$ cat src/rtl/pll_seq_pkg.sv
// Shared types and default timing for the cascaded PLL power-up sequencer.
// Default timing assumes the 50 MHz board clock.
package pll_seq_pkg;

  typedef enum logic [2:0] {
    IDLE      = 3'd0,
    HOLD      = 3'd1,
    WAIT_LOCK = 3'd2,
    STABLE    = 3'd3,
    RUN       = 3'd4,
    FAIL      = 3'd5
  } seq_state_e;

  localparam int DEF_N_STAGES      = 4;
  localparam int DEF_HOLD_CYCLES   = 500;    // 10 us
  localparam int DEF_LOCK_TIMEOUT  = 50000;  // 1 ms
  localparam int DEF_STABLE_CYCLES = 1000;
  localparam int DEF_MAX_RETRY     = 3;
  localparam int DEF_AUTO_START    = 1;

  // One shared timer is wide enough to hold the largest interval it measures.
  function automatic int timer_width(input int hold_c, input int lock_c, input int stable_c);
    int m;
    m = hold_c;
    if (lock_c > m) m = lock_c;
    if (stable_c > m) m = stable_c;
    return $clog2(m + 1);
  endfunction

endpackage

$ cat src/rtl/sync_vec.sv
// Two-flop synchronizer for a vector of independent asynchronous flags.
// Each bit is synchronized on its own; no coherency between bits is implied.
module sync_vec #(
  parameter int WIDTH = 4
) (
  input  logic             clk,
  input  logic             rst_n,
  input  logic [WIDTH-1:0] d,
  output logic [WIDTH-1:0] q
);

  logic [WIDTH-1:0] meta;

  // NOTE: sequential state uses non-blocking assignments so every flop samples pre-edge values.
  always_ff @(posedge clk or negedge rst_n) begin
    if (!rst_n) begin
      meta <= '0;
      q    <= '0;
    end else begin
      meta <= d;
      q    <= meta;
    end
  end

endmodule

$ cat src/rtl/pll_seq_ctrl.sv
// Power-up and recovery sequencer for a cascaded PLL chain: releases each stage's
// reset in order, waits for lock with timeout/retry, and re-sequences on lock loss.
module pll_seq_ctrl
  import pll_seq_pkg::*;
#(
  parameter int N_STAGES      = DEF_N_STAGES,
  parameter int HOLD_CYCLES   = DEF_HOLD_CYCLES,
  parameter int LOCK_TIMEOUT  = DEF_LOCK_TIMEOUT,
  parameter int STABLE_CYCLES = DEF_STABLE_CYCLES,
  parameter int MAX_RETRY     = DEF_MAX_RETRY,
  parameter int AUTO_START    = DEF_AUTO_START
) (
  input  logic                clk_50MHz,
  input  logic                rst,
  input  logic                start,
  input  logic [N_STAGES-1:0] pll_locked,
  output logic [N_STAGES-1:0] pll_rst,
  output logic [N_STAGES-1:0] stage_ready,
  output logic                all_ready,
  output logic                busy,
  output logic                err,
  output logic [1:0]          err_stage,
  output logic [1:0]          retry_cnt
);

  localparam int TW = timer_width(HOLD_CYCLES, LOCK_TIMEOUT, STABLE_CYCLES);
  localparam logic [TW-1:0] HOLD_LAST   = TW'(HOLD_CYCLES - 1);
  localparam logic [TW-1:0] LOCK_LAST   = TW'(LOCK_TIMEOUT - 1);
  localparam logic [TW-1:0] STABLE_LAST = TW'(STABLE_CYCLES - 1);
  localparam logic [1:0]    LAST_STAGE  = 2'(N_STAGES - 1);

  seq_state_e          state, state_n;
  logic [1:0]          k, k_n;
  logic [TW-1:0]       timer, timer_n;
  logic [1:0]          retry_n;
  logic [N_STAGES-1:0] pll_rst_n, ready_n;
  logic [N_STAGES-1:0] lk, loss, keep;
  logic [1:0]          loss_j;
  logic                sequencing;

  sync_vec #(.WIDTH(N_STAGES)) u_lock_sync (
    .clk   (clk_50MHz),
    .rst_n (rst),
    .d     (pll_locked),
    .q     (lk)
  );

  // NOTE: every always_comb output gets a default first, so no path can infer a latch.
  always_comb begin
    state_n   = state;
    k_n       = k;
    timer_n   = (timer == '1) ? timer : timer + 1'b1;
    retry_n   = retry_cnt;
    pll_rst_n = pll_rst;
    ready_n   = stage_ready;

    // An accepted stage that loses lock forces a restart from the lowest such stage.
    loss   = stage_ready & ~lk;
    loss_j = '0;
    for (int i = N_STAGES - 1; i >= 0; i--) begin
      if (loss[i]) loss_j = 2'(i);
    end
    for (int i = 0; i < N_STAGES; i++) begin
      keep[i] = (i < int'(loss_j));
    end
    sequencing = (state == HOLD) || (state == WAIT_LOCK) || (state == STABLE) || (state == RUN);

    if (sequencing && (|loss)) begin
      state_n   = HOLD;
      k_n       = loss_j;
      timer_n   = '0;
      retry_n   = '0;
      ready_n   = stage_ready & keep;
      pll_rst_n = pll_rst | ~keep;
    end else begin
      unique case (state)
        IDLE: begin
          if (start || (AUTO_START != 0)) begin
            state_n = HOLD;
            timer_n = '0;
          end
        end
        HOLD: begin
          if (timer == HOLD_LAST) begin
            pll_rst_n[k] = 1'b0;
            state_n      = WAIT_LOCK;
            timer_n      = '0;
          end
        end
        WAIT_LOCK: begin
          if (lk[k]) begin
            state_n = STABLE;
            timer_n = '0;
          end else if (timer == LOCK_LAST) begin
            pll_rst_n[k] = 1'b1;
            timer_n      = '0;
            if (retry_cnt == 2'(MAX_RETRY)) begin
              state_n = FAIL;
            end else begin
              retry_n = retry_cnt + 2'd1;
              state_n = HOLD;
            end
          end
        end
        STABLE: begin
          if (!lk[k]) begin
            state_n = WAIT_LOCK;
            timer_n = '0;
          end else if (timer == STABLE_LAST) begin
            ready_n[k] = 1'b1;
            retry_n    = '0;
            timer_n    = '0;
            if (k == LAST_STAGE) begin
              state_n = RUN;
            end else begin
              k_n     = k + 2'd1;
              state_n = HOLD;
            end
          end
        end
        RUN: begin
        end
        FAIL: begin
          ready_n = stage_ready & lk;
          if (start) begin
            state_n   = HOLD;
            k_n       = '0;
            timer_n   = '0;
            retry_n   = '0;
            ready_n   = '0;
            pll_rst_n = '1;
          end
        end
        default: state_n = IDLE;
      endcase
    end
  end

  always_ff @(posedge clk_50MHz or negedge rst) begin
    if (!rst) begin
      state       <= IDLE;
      k           <= '0;
      timer       <= '0;
      retry_cnt   <= '0;
      pll_rst     <= '1;
      stage_ready <= '0;
      all_ready   <= 1'b0;
      busy        <= 1'b0;
      err         <= 1'b0;
      err_stage   <= '0;
    end else begin
      state       <= state_n;
      k           <= k_n;
      timer       <= timer_n;
      retry_cnt   <= retry_n;
      pll_rst     <= pll_rst_n;
      stage_ready <= ready_n;
      all_ready   <= (state_n == RUN);
      busy        <= (state_n == HOLD) || (state_n == WAIT_LOCK) || (state_n == STABLE);
      err         <= (state_n == FAIL);
      err_stage   <= (state_n == FAIL) ? k_n : 2'd0;
    end
  end

endmodule

$ cat config.mk
export PLATFORM = asap7
export DESIGN_NAME = pll_seq_ctrl
export DESIGN_NICKNAME = d
export VERILOG_FILES = /design/src/rtl/pll_seq_pkg.sv /design/src/rtl/sync_vec.sv /design/src/rtl/pll_seq_ctrl.sv
export SDC_FILE = /design/constraint.sdc
export NUM_CORES = 1
export LEC_CHECK = 0
export BUFFER_PORTS_ARGS = -buffer_cell BUFx2_ASAP7_75t_R
export CORE_MARGIN = 2
export CORE_UTILIZATION = 54
export CORNER = TC
export CTS_CLUSTER_SIZE = 16
export DETAILED_ROUTE_END_ITERATION = 8
export GPL_TIMING_DRIVEN = 0
export PLACE_DENSITY = 0.88
export SYNTH_ARGS = -nofsm -noshare
export SYNTH_HDL_FRONTEND = slang
export SYNTH_SLANG_ARGS = --single-unit
$ cat constraint.sdc
# times in ps, capacitances in fF
create_clock -name clk_50MHz -period 370 [get_ports clk_50MHz]
set_input_delay 37 -clock clk_50MHz [delete_from_list [all_inputs] [get_ports clk_50MHz]]
set_output_delay 37 -clock clk_50MHz [all_outputs]
set_load 3 [all_outputs]
==> results.txt, run 1 <==
Lkg Pwr -> 35.4 nW
Routed WL per cell -> 1.70 µm
minimum clock period -> 364 ps
Worst Reg2Reg Path Length in Cells -> 7
Fillers -> 348
total CTS buffers -> 5
HPWL Detailed -> 535 µm
Pint -> 0.000221 W
CP endpoint -> retry_cnt[1]
Die ar. -> 154 µm²
Initial Utilization -> 56.6%
post-route ant nets -> 0
Setup Skew -> 6.53 ps
YS warnings -> 1
Power Density -> 8220 nW/µm²
peak supply drop -> 2.86 mV
CTS tree -> built
Rel. slew slack -> 40.2%
Max Freq -> 2.75 GHz
RR Startpoint -> timer[1]
Layout area overhead -> 19.9%
Setup-failing EPs final -> 0
sequential area share after synthesis -> 43.8%
I/O pin cnt -> 22
fin crit share -> 98.3%
CP Cell Sequence -> OR3x1, OR5x1, OR4x2, OA211x2, NOR3x1, AND5x1, AO21x2
count of final hold-check violations -> 0
Unique masters post-synth -> 33
first-pass GRT wire length -> 1190 µm
Clk Latency, worst-skew pair -> 57 ps
clk sinks -> 44
Iteration-0 DRC Markers -> 79
total congestion overflow -> 0
Final Max Tran Viols -> 0
Buf+Inv Stages, Crit Path -> 0
vias in the first global route -> 2572
Largest delay share family, worst path -> simple AND/OR/NAND/NOR gates
share of cells above drive strength 1 -> 31.8%
GRT Overall Usage -> 5.82%
cell taking the most area after synthesis -> DFFASRHQNx1
area share of the largest cell type after synthesis -> 43.8%
Yosys reg bits -> 44
switching fraction of total power -> 41.1%
synth cell count leaders -> DFFASRHQNx1 (44), INVx1 (37), NAND2x1 (24), AND2x2 (17), OR3x1 (16)
Clock Tree Root -> BUFx2
Clock power frac -> 19.7%
via density per instance -> 6.64
Max Buffers Root-to-Sink -> 2
Switch Pwr -> 0.000154 W
CP max-delay cell -> DFFASRHQNx1
Mapped Area -> 38.1 µm²
asr flop ratio synth -> 100%
nets -> 371
Die H -> 12.4 µm
type of origin of the critical path -> flop
pin count of the biggest net entering global routing -> 45
WP depth -> 7
required time of the critical path -> 412 ps
Worst setup EP type -> flop
Slew @ Worst Pin -> 191 ps
endpoint of the worst register-to-register path -> retry_cnt[1]
Routed M2 length -> 255 µm
Reg clk slew, reported paths -> 44 ps
Crit. Startpoint -> timer[1]
top cells by area, synth -> DFFASRHQNx1 (44%), NAND2x1 (5.5%), INVx1 (4.2%), OAI21x1 (4.0%), AND2x2 (3.9%)
Worst EP arrival -> 406 ps
ys flop type -> DFFASRHQNx1
H-tree depth -> 2
Reg power frac -> 34.8%
status -> completed
M3 routed WL -> 375 µm
hold crit path type -> primary input to flop
ANT cells -> 0
final wirelength -> 722 µm
Final GP Congestion -> 0.613
worst slack, placed -> -10.1 ps
setup TNS -> 0 ps
top-count cell post-synth -> DFFASRHQNx1
Mapped Avg Cell Area -> 0.140 µm²
# DRC -> 0
routed wl M4 -> 81 µm
via count of the routed design -> 2823
CP max stage delay -> 70 ps
PortBufs -> 21
Gate power share -> 45.5%
final hold slack -> 6.29 ps
Crit Path Class -> flop to flop
max cap viols -> 0
Core Region -> 67.4 µm²
cells after synthesis -> 273
Die Wd -> 12.4 µm
Final Core Density -> 67.8%
R2R Setup Slk -> 6 ps
Cell Rows -> 30
final worst setup slack -> 6.22 ps
Crit Path Max Fanout -> 5
drt first pass iters -> 2
[registers in the layout, indices dropped and copies added (netlist names)]
| register | flops |
|---|---|
| all_ready | 1 |
| busy | 1 |
| err | 1 |
| err_stage | 2 |
| k | 2 |
| pll_rst | 4 |
| retry_cnt | 2 |
| stage_ready | 4 |
| state | 3 |
| timer | 16 |
| u_lock_sync.meta | 4 |
| u_lock_sync.q | 4 |
[worst min-delay path: cells and delay by family]
family                 cells  cell delay (ps)
buffers and inverters      3               49
[what timing repair did]
item	in CTS	in global routing
hold buffers	8	0
pin swaps	0	4
gates resized for setup	0	1
setup buffers	6	6
setup endpoints to repair	4	4
hold endpoints to repair	4	0
[through the flow]
stage	total power, W	area (µm²)	instances
finish	0.000375	45.7	425
global route	0.000389	45.7	425
CTS	0.000369	45.1	419
detailed placement	0.000289	43.3	397
global placement	0.000287	43.3	397
floorplan	0.000263	40.0	316
[how the worst min path moves through the flow]
stage,from,end,slack [ps],depth (start not counted)
2_1_floorplan,rst,pll_rst[0],10,0
3_3_place_gp,pll_locked[0],u_lock_sync.meta[0],42,1
3_5_place_dp,pll_locked[0],u_lock_sync.meta[0],43,1
4_1_cts,pll_locked[0],u_lock_sync.meta[0],5,3
5_1_grt,pll_locked[2],u_lock_sync.meta[2],2,3
6_report,pll_locked[2],u_lock_sync.meta[2],6,3
[kinds of logic (layout without fill, tap and decap cells)]
| kind of cell | Yosys count | after routing | share of synthesized area, % |
|---|---|---|---|
| simple gates | 112 | 112 | 27.8 |
| compound gates | 66 | 66 | 19.8 |
| flops | 44 | 44 | 43.8 |
| buf+inv | 43 | 92 | 5.59 |
| xor+xnor | 7 | 7 | 2.95 |
| other cells | 1 | 44 | 0.115 |
[metal layers]
layer	vias to the layer above	share of wire (%)	global-route usage, %
M7	-	0	0
M2	1544	35	12.9
M4	12	11	1.73
M5	0	1.2	0.992
M6	0	0	0
M3	190	52	12.5
M1	1077	-	-
[area by class of cell]
| type | count | area, µm² | share of cell area [%] |
|---|---|---|---|
| well taps | 60 | 1.75 | 3.83 |
| clock buffers | 6 | 0.539 | 1.18 |
| clock inverters | 2 | 0.175 | 0.383 |
| flip-flops and latches | 44 | 16.7 | 36.5 |
| multi-input cells | 185 | 19.3 | 42.3 |
| repair buffers | 41 | 3.16 | 6.93 |
| inverters | 37 | 1.62 | 3.54 |
| plain buffers | 6 | 0.510 | 1.12 |
| tie cells | 44 | 1.92 | 4.21 |
[cell usage in the layout, fill, tap and decap left out, drive strengths merged, types with 2 or more instances in the layout]
cell type	n
BUF	53
DFFASRHQN	44
TIEHI	44
INV	39
NAND2	24
AND2	18
OR3	16
AO21	14
AND3	13
OAI21	13
OA21	13
NOR2	12
OR2	9
OA211	8
OR4	7
NOR3	6
AO32	6
OR5	5
XNOR2	5
AOI21	5
AOI22	2
XOR2	2
[power by group through the flow]
stage	sequential [W]	combinational, W	clock, W
6_report	0.000131	0.000171	0.0000741
3_3_place_gp	0.000139	0.000148	0
3_5_place_dp	0.000139	0.000149	0
4_1_cts	0.000130	0.000165	0.0000739
2_1_floorplan	0.000136	0.000127	0
5_1_grt	0.000132	0.000178	0.0000791
Power figures use the tool's default switching activity.
==> run 2: changes to the inputs <==
ABC_AREA = 1   (was not set)
CORE_UTILIZATION = 55   (was 54)
PLACE_DENSITY = 0.89   (was 0.88)
SKIP_LAST_GASP = 1   (was not set)
SLEW_MARGIN = 25   (was not set)
==> run 2 against run 1 <==
Against the previous run:
- flip-flop and latch count unchanged
- global-route usage is 0.29 points lower
- cell area is 19% higher
- worst setup slack improved by 19 ps
- synthesized area is 24% higher
- routed wire length rose by 6.1%
- clock power grew 23%
- maximum frequency increased by 5.5%
- critical endpoint is now timer[8]
==> results.txt, run 2 <==
Slew @ Worst Pin -> 200 ps (+9.08 ps)
YS warnings -> 1 (unchanged)
cells after synthesis -> 354 (+30%)
ANT cells -> 0 (unchanged)
Yosys reg bits -> 44 (unchanged)
Unique masters post-synth -> 34 (+3.0%)
Lkg Pwr -> 39.3 nW (+11%)
GRT Overall Usage -> 5.53% (-0.29 points)
top-count cell post-synth -> INVx1
Die ar. -> 176 µm² (+15%)
asr flop ratio synth -> 100% (unchanged)
Mapped Avg Cell Area -> 0.134 µm² (-4.4%)
Crit Path Class -> flop to flop
via density per instance -> 6.23 (-6.2%)
minimum clock period -> 345 ps (-18.9 ps)
cell taking the most area after synthesis -> DFFASRHQNx1
most common cell after layout, fill and taps aside -> INVx1
Global Route M2 Usage -> 13.0% (+0.037 points)
sequential area share after synthesis -> 35.3% (-8.5 points)
Buf+Inv Stages, Crit Path -> 3 (+3)
Worst EP arrival -> 381 ps (-25 ps)
Worst setup EP type -> flop
area share of the largest cell type after synthesis -> 35.3% (-8.5 points)
status -> completed
Routed WL per cell -> 1.53 µm (-9.8%)
share of cells above drive strength 1 -> 26.5% (-5.3 points)
final wirelength -> 766 µm (+6.1%)
max cap viols -> 0 (unchanged)
most frequent cells in the layout -> INVx1 (63), DFFASRHQNx1 (44), TIEHIx1 (44)
Cell Rows -> 33 (+10%)
Power Density -> 11400 nW/µm² (+39%)
Top reg by flops -> timer
CP Cell Sequence -> NAND2x1, XOR2x2, INVx3, AND2x4, INVx4, OAI21x1, BUFx12f, AOI21x1
Final GP Congestion -> 0.572 (-6.8%)
M3 Usage GRT -> 11.3% (-1.2 points)
Clk Latency, worst-skew pair -> 57 ps (about the same)
total chip power -> 0.000616 W (+64%)
number of setup buffers added after CTS -> 0 (-6)
hold crit path type -> primary input to flop
CP max-delay cell -> DFFASRHQNx1
CP max stage delay -> 94 ps (+24 ps)
via count of the routed design -> 3115 (+10%)
setup TNS -> 0 ps (unchanged)
Max Freq -> 2.90 GHz (+5.5%)
Crit Path Max Fanout -> 10 (+5)
CTS tree -> built
H-tree depth -> 2 (unchanged)
pin count of the biggest net entering global routing -> 45 (unchanged)
first-pass GRT wire length -> 1330 µm (+12%)
Rel. slew slack -> 37.4% (-2.8 points)
required time of the critical path -> 406 ps (-6 ps)
post-route ant nets -> 0 (unchanged)
HPWL Detailed -> 608 µm (+14%)
Mapped Area -> 47.3 µm² (+24%)
# DRC -> 0 (unchanged)
Final Max Tran Viols -> 0 (unchanged)
clk sinks -> 44 (unchanged)
fin crit share -> 93.2% (-5.1 points)
top cells by area, synth -> DFFASRHQNx1 (35%), OAI21x1 (7.4%), NAND2x1 (6.8%), NOR2x1 (6.8%), INVx1 (5.8%)
nets -> 440 (+19%)
type of origin of the critical path -> flop
Max Buffers Root-to-Sink -> 2 (unchanged)
ys flop type -> DFFASRHQNx1
Clock Tree Root -> BUFx2
synth cell count leaders -> INVx1 (63), DFFASRHQNx1 (44), NAND2x1 (37), NOR2x1 (37), OAI21x1 (30)
I/O pin cnt -> 22 (unchanged)
Largest delay share family, worst path -> flip-flops
Setup Skew -> 6.79 ps (+0.266 ps)
drt first pass iters -> 2 (unchanged)
Core Region -> 81.8 µm² (+21%)
peak supply drop -> 4.05 mV (+42%)
busiest grt layer -> M2
Die Wd -> 13.3 µm (+7.0%)
Iteration-0 DRC Markers -> 94 (+19%)
count of final hold-check violations -> 0 (unchanged)
Setup-failing EPs final -> 0 (unchanged)
total congestion overflow -> 0 (unchanged)
RSZ-0062 raised after global routing -> no
vias in the first global route -> 2919 (+13%)
Die H -> 13.3 µm (+7.0%)
Reg clk slew, reported paths -> 43 ps (about the same)
Initial Utilization -> 57.8% (+1.2 points)
M4 Usage GRT -> 1.47% (-0.26 points)
max reg flops -> 16 (unchanged)
total CTS buffers -> 5 (unchanged)
PortBufs -> 21 (unchanged)
Layout area overhead -> 14.5%
## run 2: layout make-up
type	instances	area, µm²
repair buffers	29	2.11
flip-flops and latches	44	16.7
inverters	75	3.53
well taps	66	1.92
fillers	425	27.7
multi-input cells	229	26.2
clock buffers	8	0.948
tie cells	44	1.92
plain buffers	5	0.787
## run 2: metal layers
metal,wire [µm],vias up
M7,0,-
M6,0,0
M5,12,0
M4,77,15
M3,390,172
M2,286,1706
M1,-,1222
## run 2: worst reg2reg max path: stages, from the launching register on
cell and delay, ps:
DFFASRHQNx1 94, NAND2x1 35, XOR2x2 30, INVx3 14, AND2x4 34, INVx4 20, OAI21x1 39, BUFx12f 37
AOI21x1 25
## run 2: power by group
group	total, W	leakage [nW]	switching [W]	internal [W]
registers	0.000161	7.00	0.0000220	0.000139
clock network	0.0000909	1.19	0.0000455	0.0000454
logic	0.000365	31.1	0.000234	0.000131
total	0.000616	39.3	0.000301	0.000315
## run 2: cells by family (layout without fill, tap and decap cells)
logic type	count (synthesis)	in the layout	share of synthesized area, %
xor gates and xnor gates	4	4	1.36
other	1	44	0.0925
AOI/OAI and AO/OA	83	83	20.7
DFF	44	44	35.3
and+or+nand+nor	142	142	33.5
buffers and inverters	80	117	9.13
## run 2: path summary, 6_finish.rpt
kind                                     start                  end  slack (ps)  cells after the start
max                                   state[0]             timer[8]          25                      8
min reg2reg                u_lock_sync.meta[3]     u_lock_sync.q[3]          43                      1
min                              pll_locked[3]  u_lock_sync.meta[3]           5                      3
max in group asynchronous                  rst           pll_rst[1]         278                      1
min in group asynchronous                  rst  u_lock_sync.meta[0]           8                      1
max reg2reg                           state[0]             timer[8]          25                      8
## run 2: repair_timing
item                                   in CTS  in global routing
resized for setup                           0                  0
hold buffers                                8                  0
endpoints found under the hold margin       4                  0
## run 2: through the flow
stage               cells  cell area [µm²]  utilization (%)  setup slack (ps)  hold slack, ps
finish                500             54.1             66.2              25.1            5.41
detailed placement    484             52.6             64.3              32.1            42.5
CTS                   500             54.1             66.2              29.6            5.10
global route          500             54.1             66.2              13.3            1.56
global placement      484             52.6             64.3              38.2            42.4
floorplan             397             49.1                -              68.8            10.3
==> run 3: changes to the inputs <==
MAX_ROUTING_LAYER = M5   (was not set)
==> run 3 against run 2 <==
Against the previous run:
- first-iteration DRC count fell by 4.3%
- global-route usage rose by 1.7 points
- die area did not move
- clock skew barely moved
- power fell by 0.16%
- final cell count did not move
- clock power fell by 0.7%
- largest cell class unchanged
==> results.txt, run 3 (synthesized netlist as in run 2, its figures left out) <==
Worst EP arrival -> 379 ps (-2 ps)
clk sinks -> 44 (unchanged)
final worst setup slack -> 27.1 ps (+1.96 ps)
final instance area -> 54.1 µm² (unchanged)
first-pass GRT wire length -> 1330 µm (-0.30%)
Pint -> 0.000315 W (about the same)
CP max-delay cell -> DFFASRHQNx1
Clk Latency, worst-skew pair -> 56 ps (about the same)
Slew @ Worst Pin -> 200 ps (-0.324 ps)
hold crit path type -> primary input to flop
Crit Path Max Fanout -> 10 (unchanged)
worst slack, placed -> 32.0 ps (-0.157 ps)
type of origin of the critical path -> flop
most frequent cells in the layout -> INVx1 (63), DFFASRHQNx1 (44), TIEHIx1 (44)
Reg power frac -> 26.1% (about the same)
Crit Path Class -> flop to flop
CTS tree -> built
Die Wd -> 13.3 µm (unchanged)
max reg flops -> 16 (unchanged)
Largest delay share family, worst path -> flip-flops
required time of the critical path -> 406 ps (about the same)
Die H -> 13.3 µm (unchanged)
Final Core Density -> 66.2% (unchanged)
total chip power -> 0.000616 W (-0.16%)
Clock Tree Root -> BUFx2
count of final hold-check violations -> 0 (unchanged)
max cap viols -> 0 (unchanged)
vias in the first global route -> 2927 (+0.27%)
Layout area overhead -> 14.5% (unchanged)
setup TNS -> 0 ps (unchanged)
via density per instance -> 6.17 (-1.0%)
peak supply drop -> 4.04 mV (-0.33%)
total congestion overflow -> 0 (unchanged)
minimum clock period -> 343 ps (-1.96 ps)
Setup-failing EPs final -> 0 (unchanged)
Buf+Inv Stages, Crit Path -> 3 (unchanged)
Clock power frac -> 14.7% (about the same)
Die ar. -> 176 µm² (unchanged)
share of cells above drive strength 1 -> 26.5% (unchanged)
Lkg Pwr -> 39.3 nW (unchanged)
Final GP Congestion -> 0.653 (+14%)
Cell Rows -> 33 (unchanged)
Final Max Tran Viols -> 0 (unchanged)
H-tree depth -> 2 (unchanged)
Core Region -> 81.8 µm² (unchanged)
I/O pin cnt -> 22 (unchanged)
drt first pass iters -> 4 (+2)
Routed WL per cell -> 1.52 µm (-0.78%)
Iteration-0 DRC Markers -> 90 (-4.3%)
final wirelength -> 760 µm (-0.78%)
Post-DP Area -> 52.6 µm² (unchanged)
total CTS buffers -> 5 (unchanged)
Max Freq -> 2.92 GHz (+0.57%)
RSZ-0062 raised after global routing -> no
Reg clk slew, reported paths -> 42 ps (about the same)
via count of the routed design -> 3083 (-1.0%)
number of setup buffers added after CTS -> 0 (unchanged)
GRT Overall Usage -> 7.19% (+1.7 points)
Switch Pwr -> 0.000300 W (-0.33%)
nets -> 440 (unchanged)
post-route ant nets -> 0 (unchanged)
Rel. slew slack -> 37.5% (+0.10 points)
most common cell after layout, fill and taps aside -> INVx1
PortBufs -> 21 (unchanged)
Max Buffers Root-to-Sink -> 2 (unchanged)
fin crit share -> 92.7% (-0.53 points)
CP Cell Sequence -> NAND2x1, XOR2x2, INVx3, AND2x4, INVx4, OAI21x1, BUFx12f, AOI21x1
# DRC -> 0 (unchanged)
Setup Skew -> 6.77 ps (-0.0262 ps)
Gate power share -> 59.2% (about the same)
pin count of the biggest net entering global routing -> 45 (unchanged)
switching fraction of total power -> 48.8% (-0.085 points)
ANT cells -> 0 (unchanged)
Initial Utilization -> 57.8% (unchanged)
HPWL Detailed -> 608 µm (unchanged)
Top reg by flops -> timer
Power Density -> 11400 nW/µm² (-0.16%)
CP max stage delay -> 94 ps (about the same)
Worst setup EP type -> flop
status -> completed
## run 3: final cells by class
class / instances / area (µm²)
multi-input combinational: 229 / 26.2
tap: 66 / 1.92
buffer: 5 / 0.787
inverter: 75 / 3.53
fill: 425 / 27.7
sequential: 44 / 16.7
clock buffer: 8 / 0.948
timing repair buffer: 29 / 2.11
tie: 44 / 1.92
## run 3: power by group through the flow
stage	registers (W)	clock network [W]	logic (W)
2_1_floorplan	0.000162	0	0.000314
3_3_place_gp	0.000164	0	0.000358
3_5_place_dp	0.000165	0	0.000363
4_1_cts	0.000161	0.0000919	0.000366
5_1_grt	0.000162	0.0000960	0.000382
6_report	0.000161	0.0000903	0.000364
## run 3: layer usage
layer / global-route usage (%) / up-vias / part of all wire, % / wire length (µm)
M7: - / - / 0 / 0
M3: 11.4 / 147 / 50 / 383
M4: 1.51 / 15 / 9.6 / 73
M1: - / 1222 / - / -
M5: 0.958 / 0 / 1.7 / 13
M6: - / 0 / 0 / 0
M2: 12.8 / 1699 / 38 / 290
## run 3: metrics by stage
stage / cells / hold slack (ps)
global route: 500 / 1.54
detailed placement: 484 / 42.5
floorplan: 397 / 10.3
CTS: 500 / 5.09
finish: 500 / 6.10
global placement: 484 / 42.4
## run 3: worst paths after layout
path,slack (ps),from,end,cells after the start
worst min register to register,43,u_lock_sync.meta[3],u_lock_sync.q[3],1
worst min-delay path,6,pll_locked[3],u_lock_sync.meta[3],3
worst max register to register,27,state[0],timer[8],8
worst max-delay path,27,state[0],timer[8],8
min in group asynchronous,10,rst,u_lock_sync.meta[0],1
max in group asynchronous,276,rst,pll_rst[1],1
## run 3: worst register-to-register path, delay by kind of cell, from the launching register on
family / cells / stage delay, ps
DFF: 1 / 94
buffers and inverters: 3 / 70
and+or+nand+nor: 2 / 68
AOI/OAI and AO/OA: 2 / 63
xor gates and xnor gates: 1 / 30
## run 3: timing repair
| item | CTS | global route |
|---|---|---|
| resized for setup | 0 | 0 |
| hold endpoints to repair | 4 | 0 |
| hold buffers | 8 | 0 |
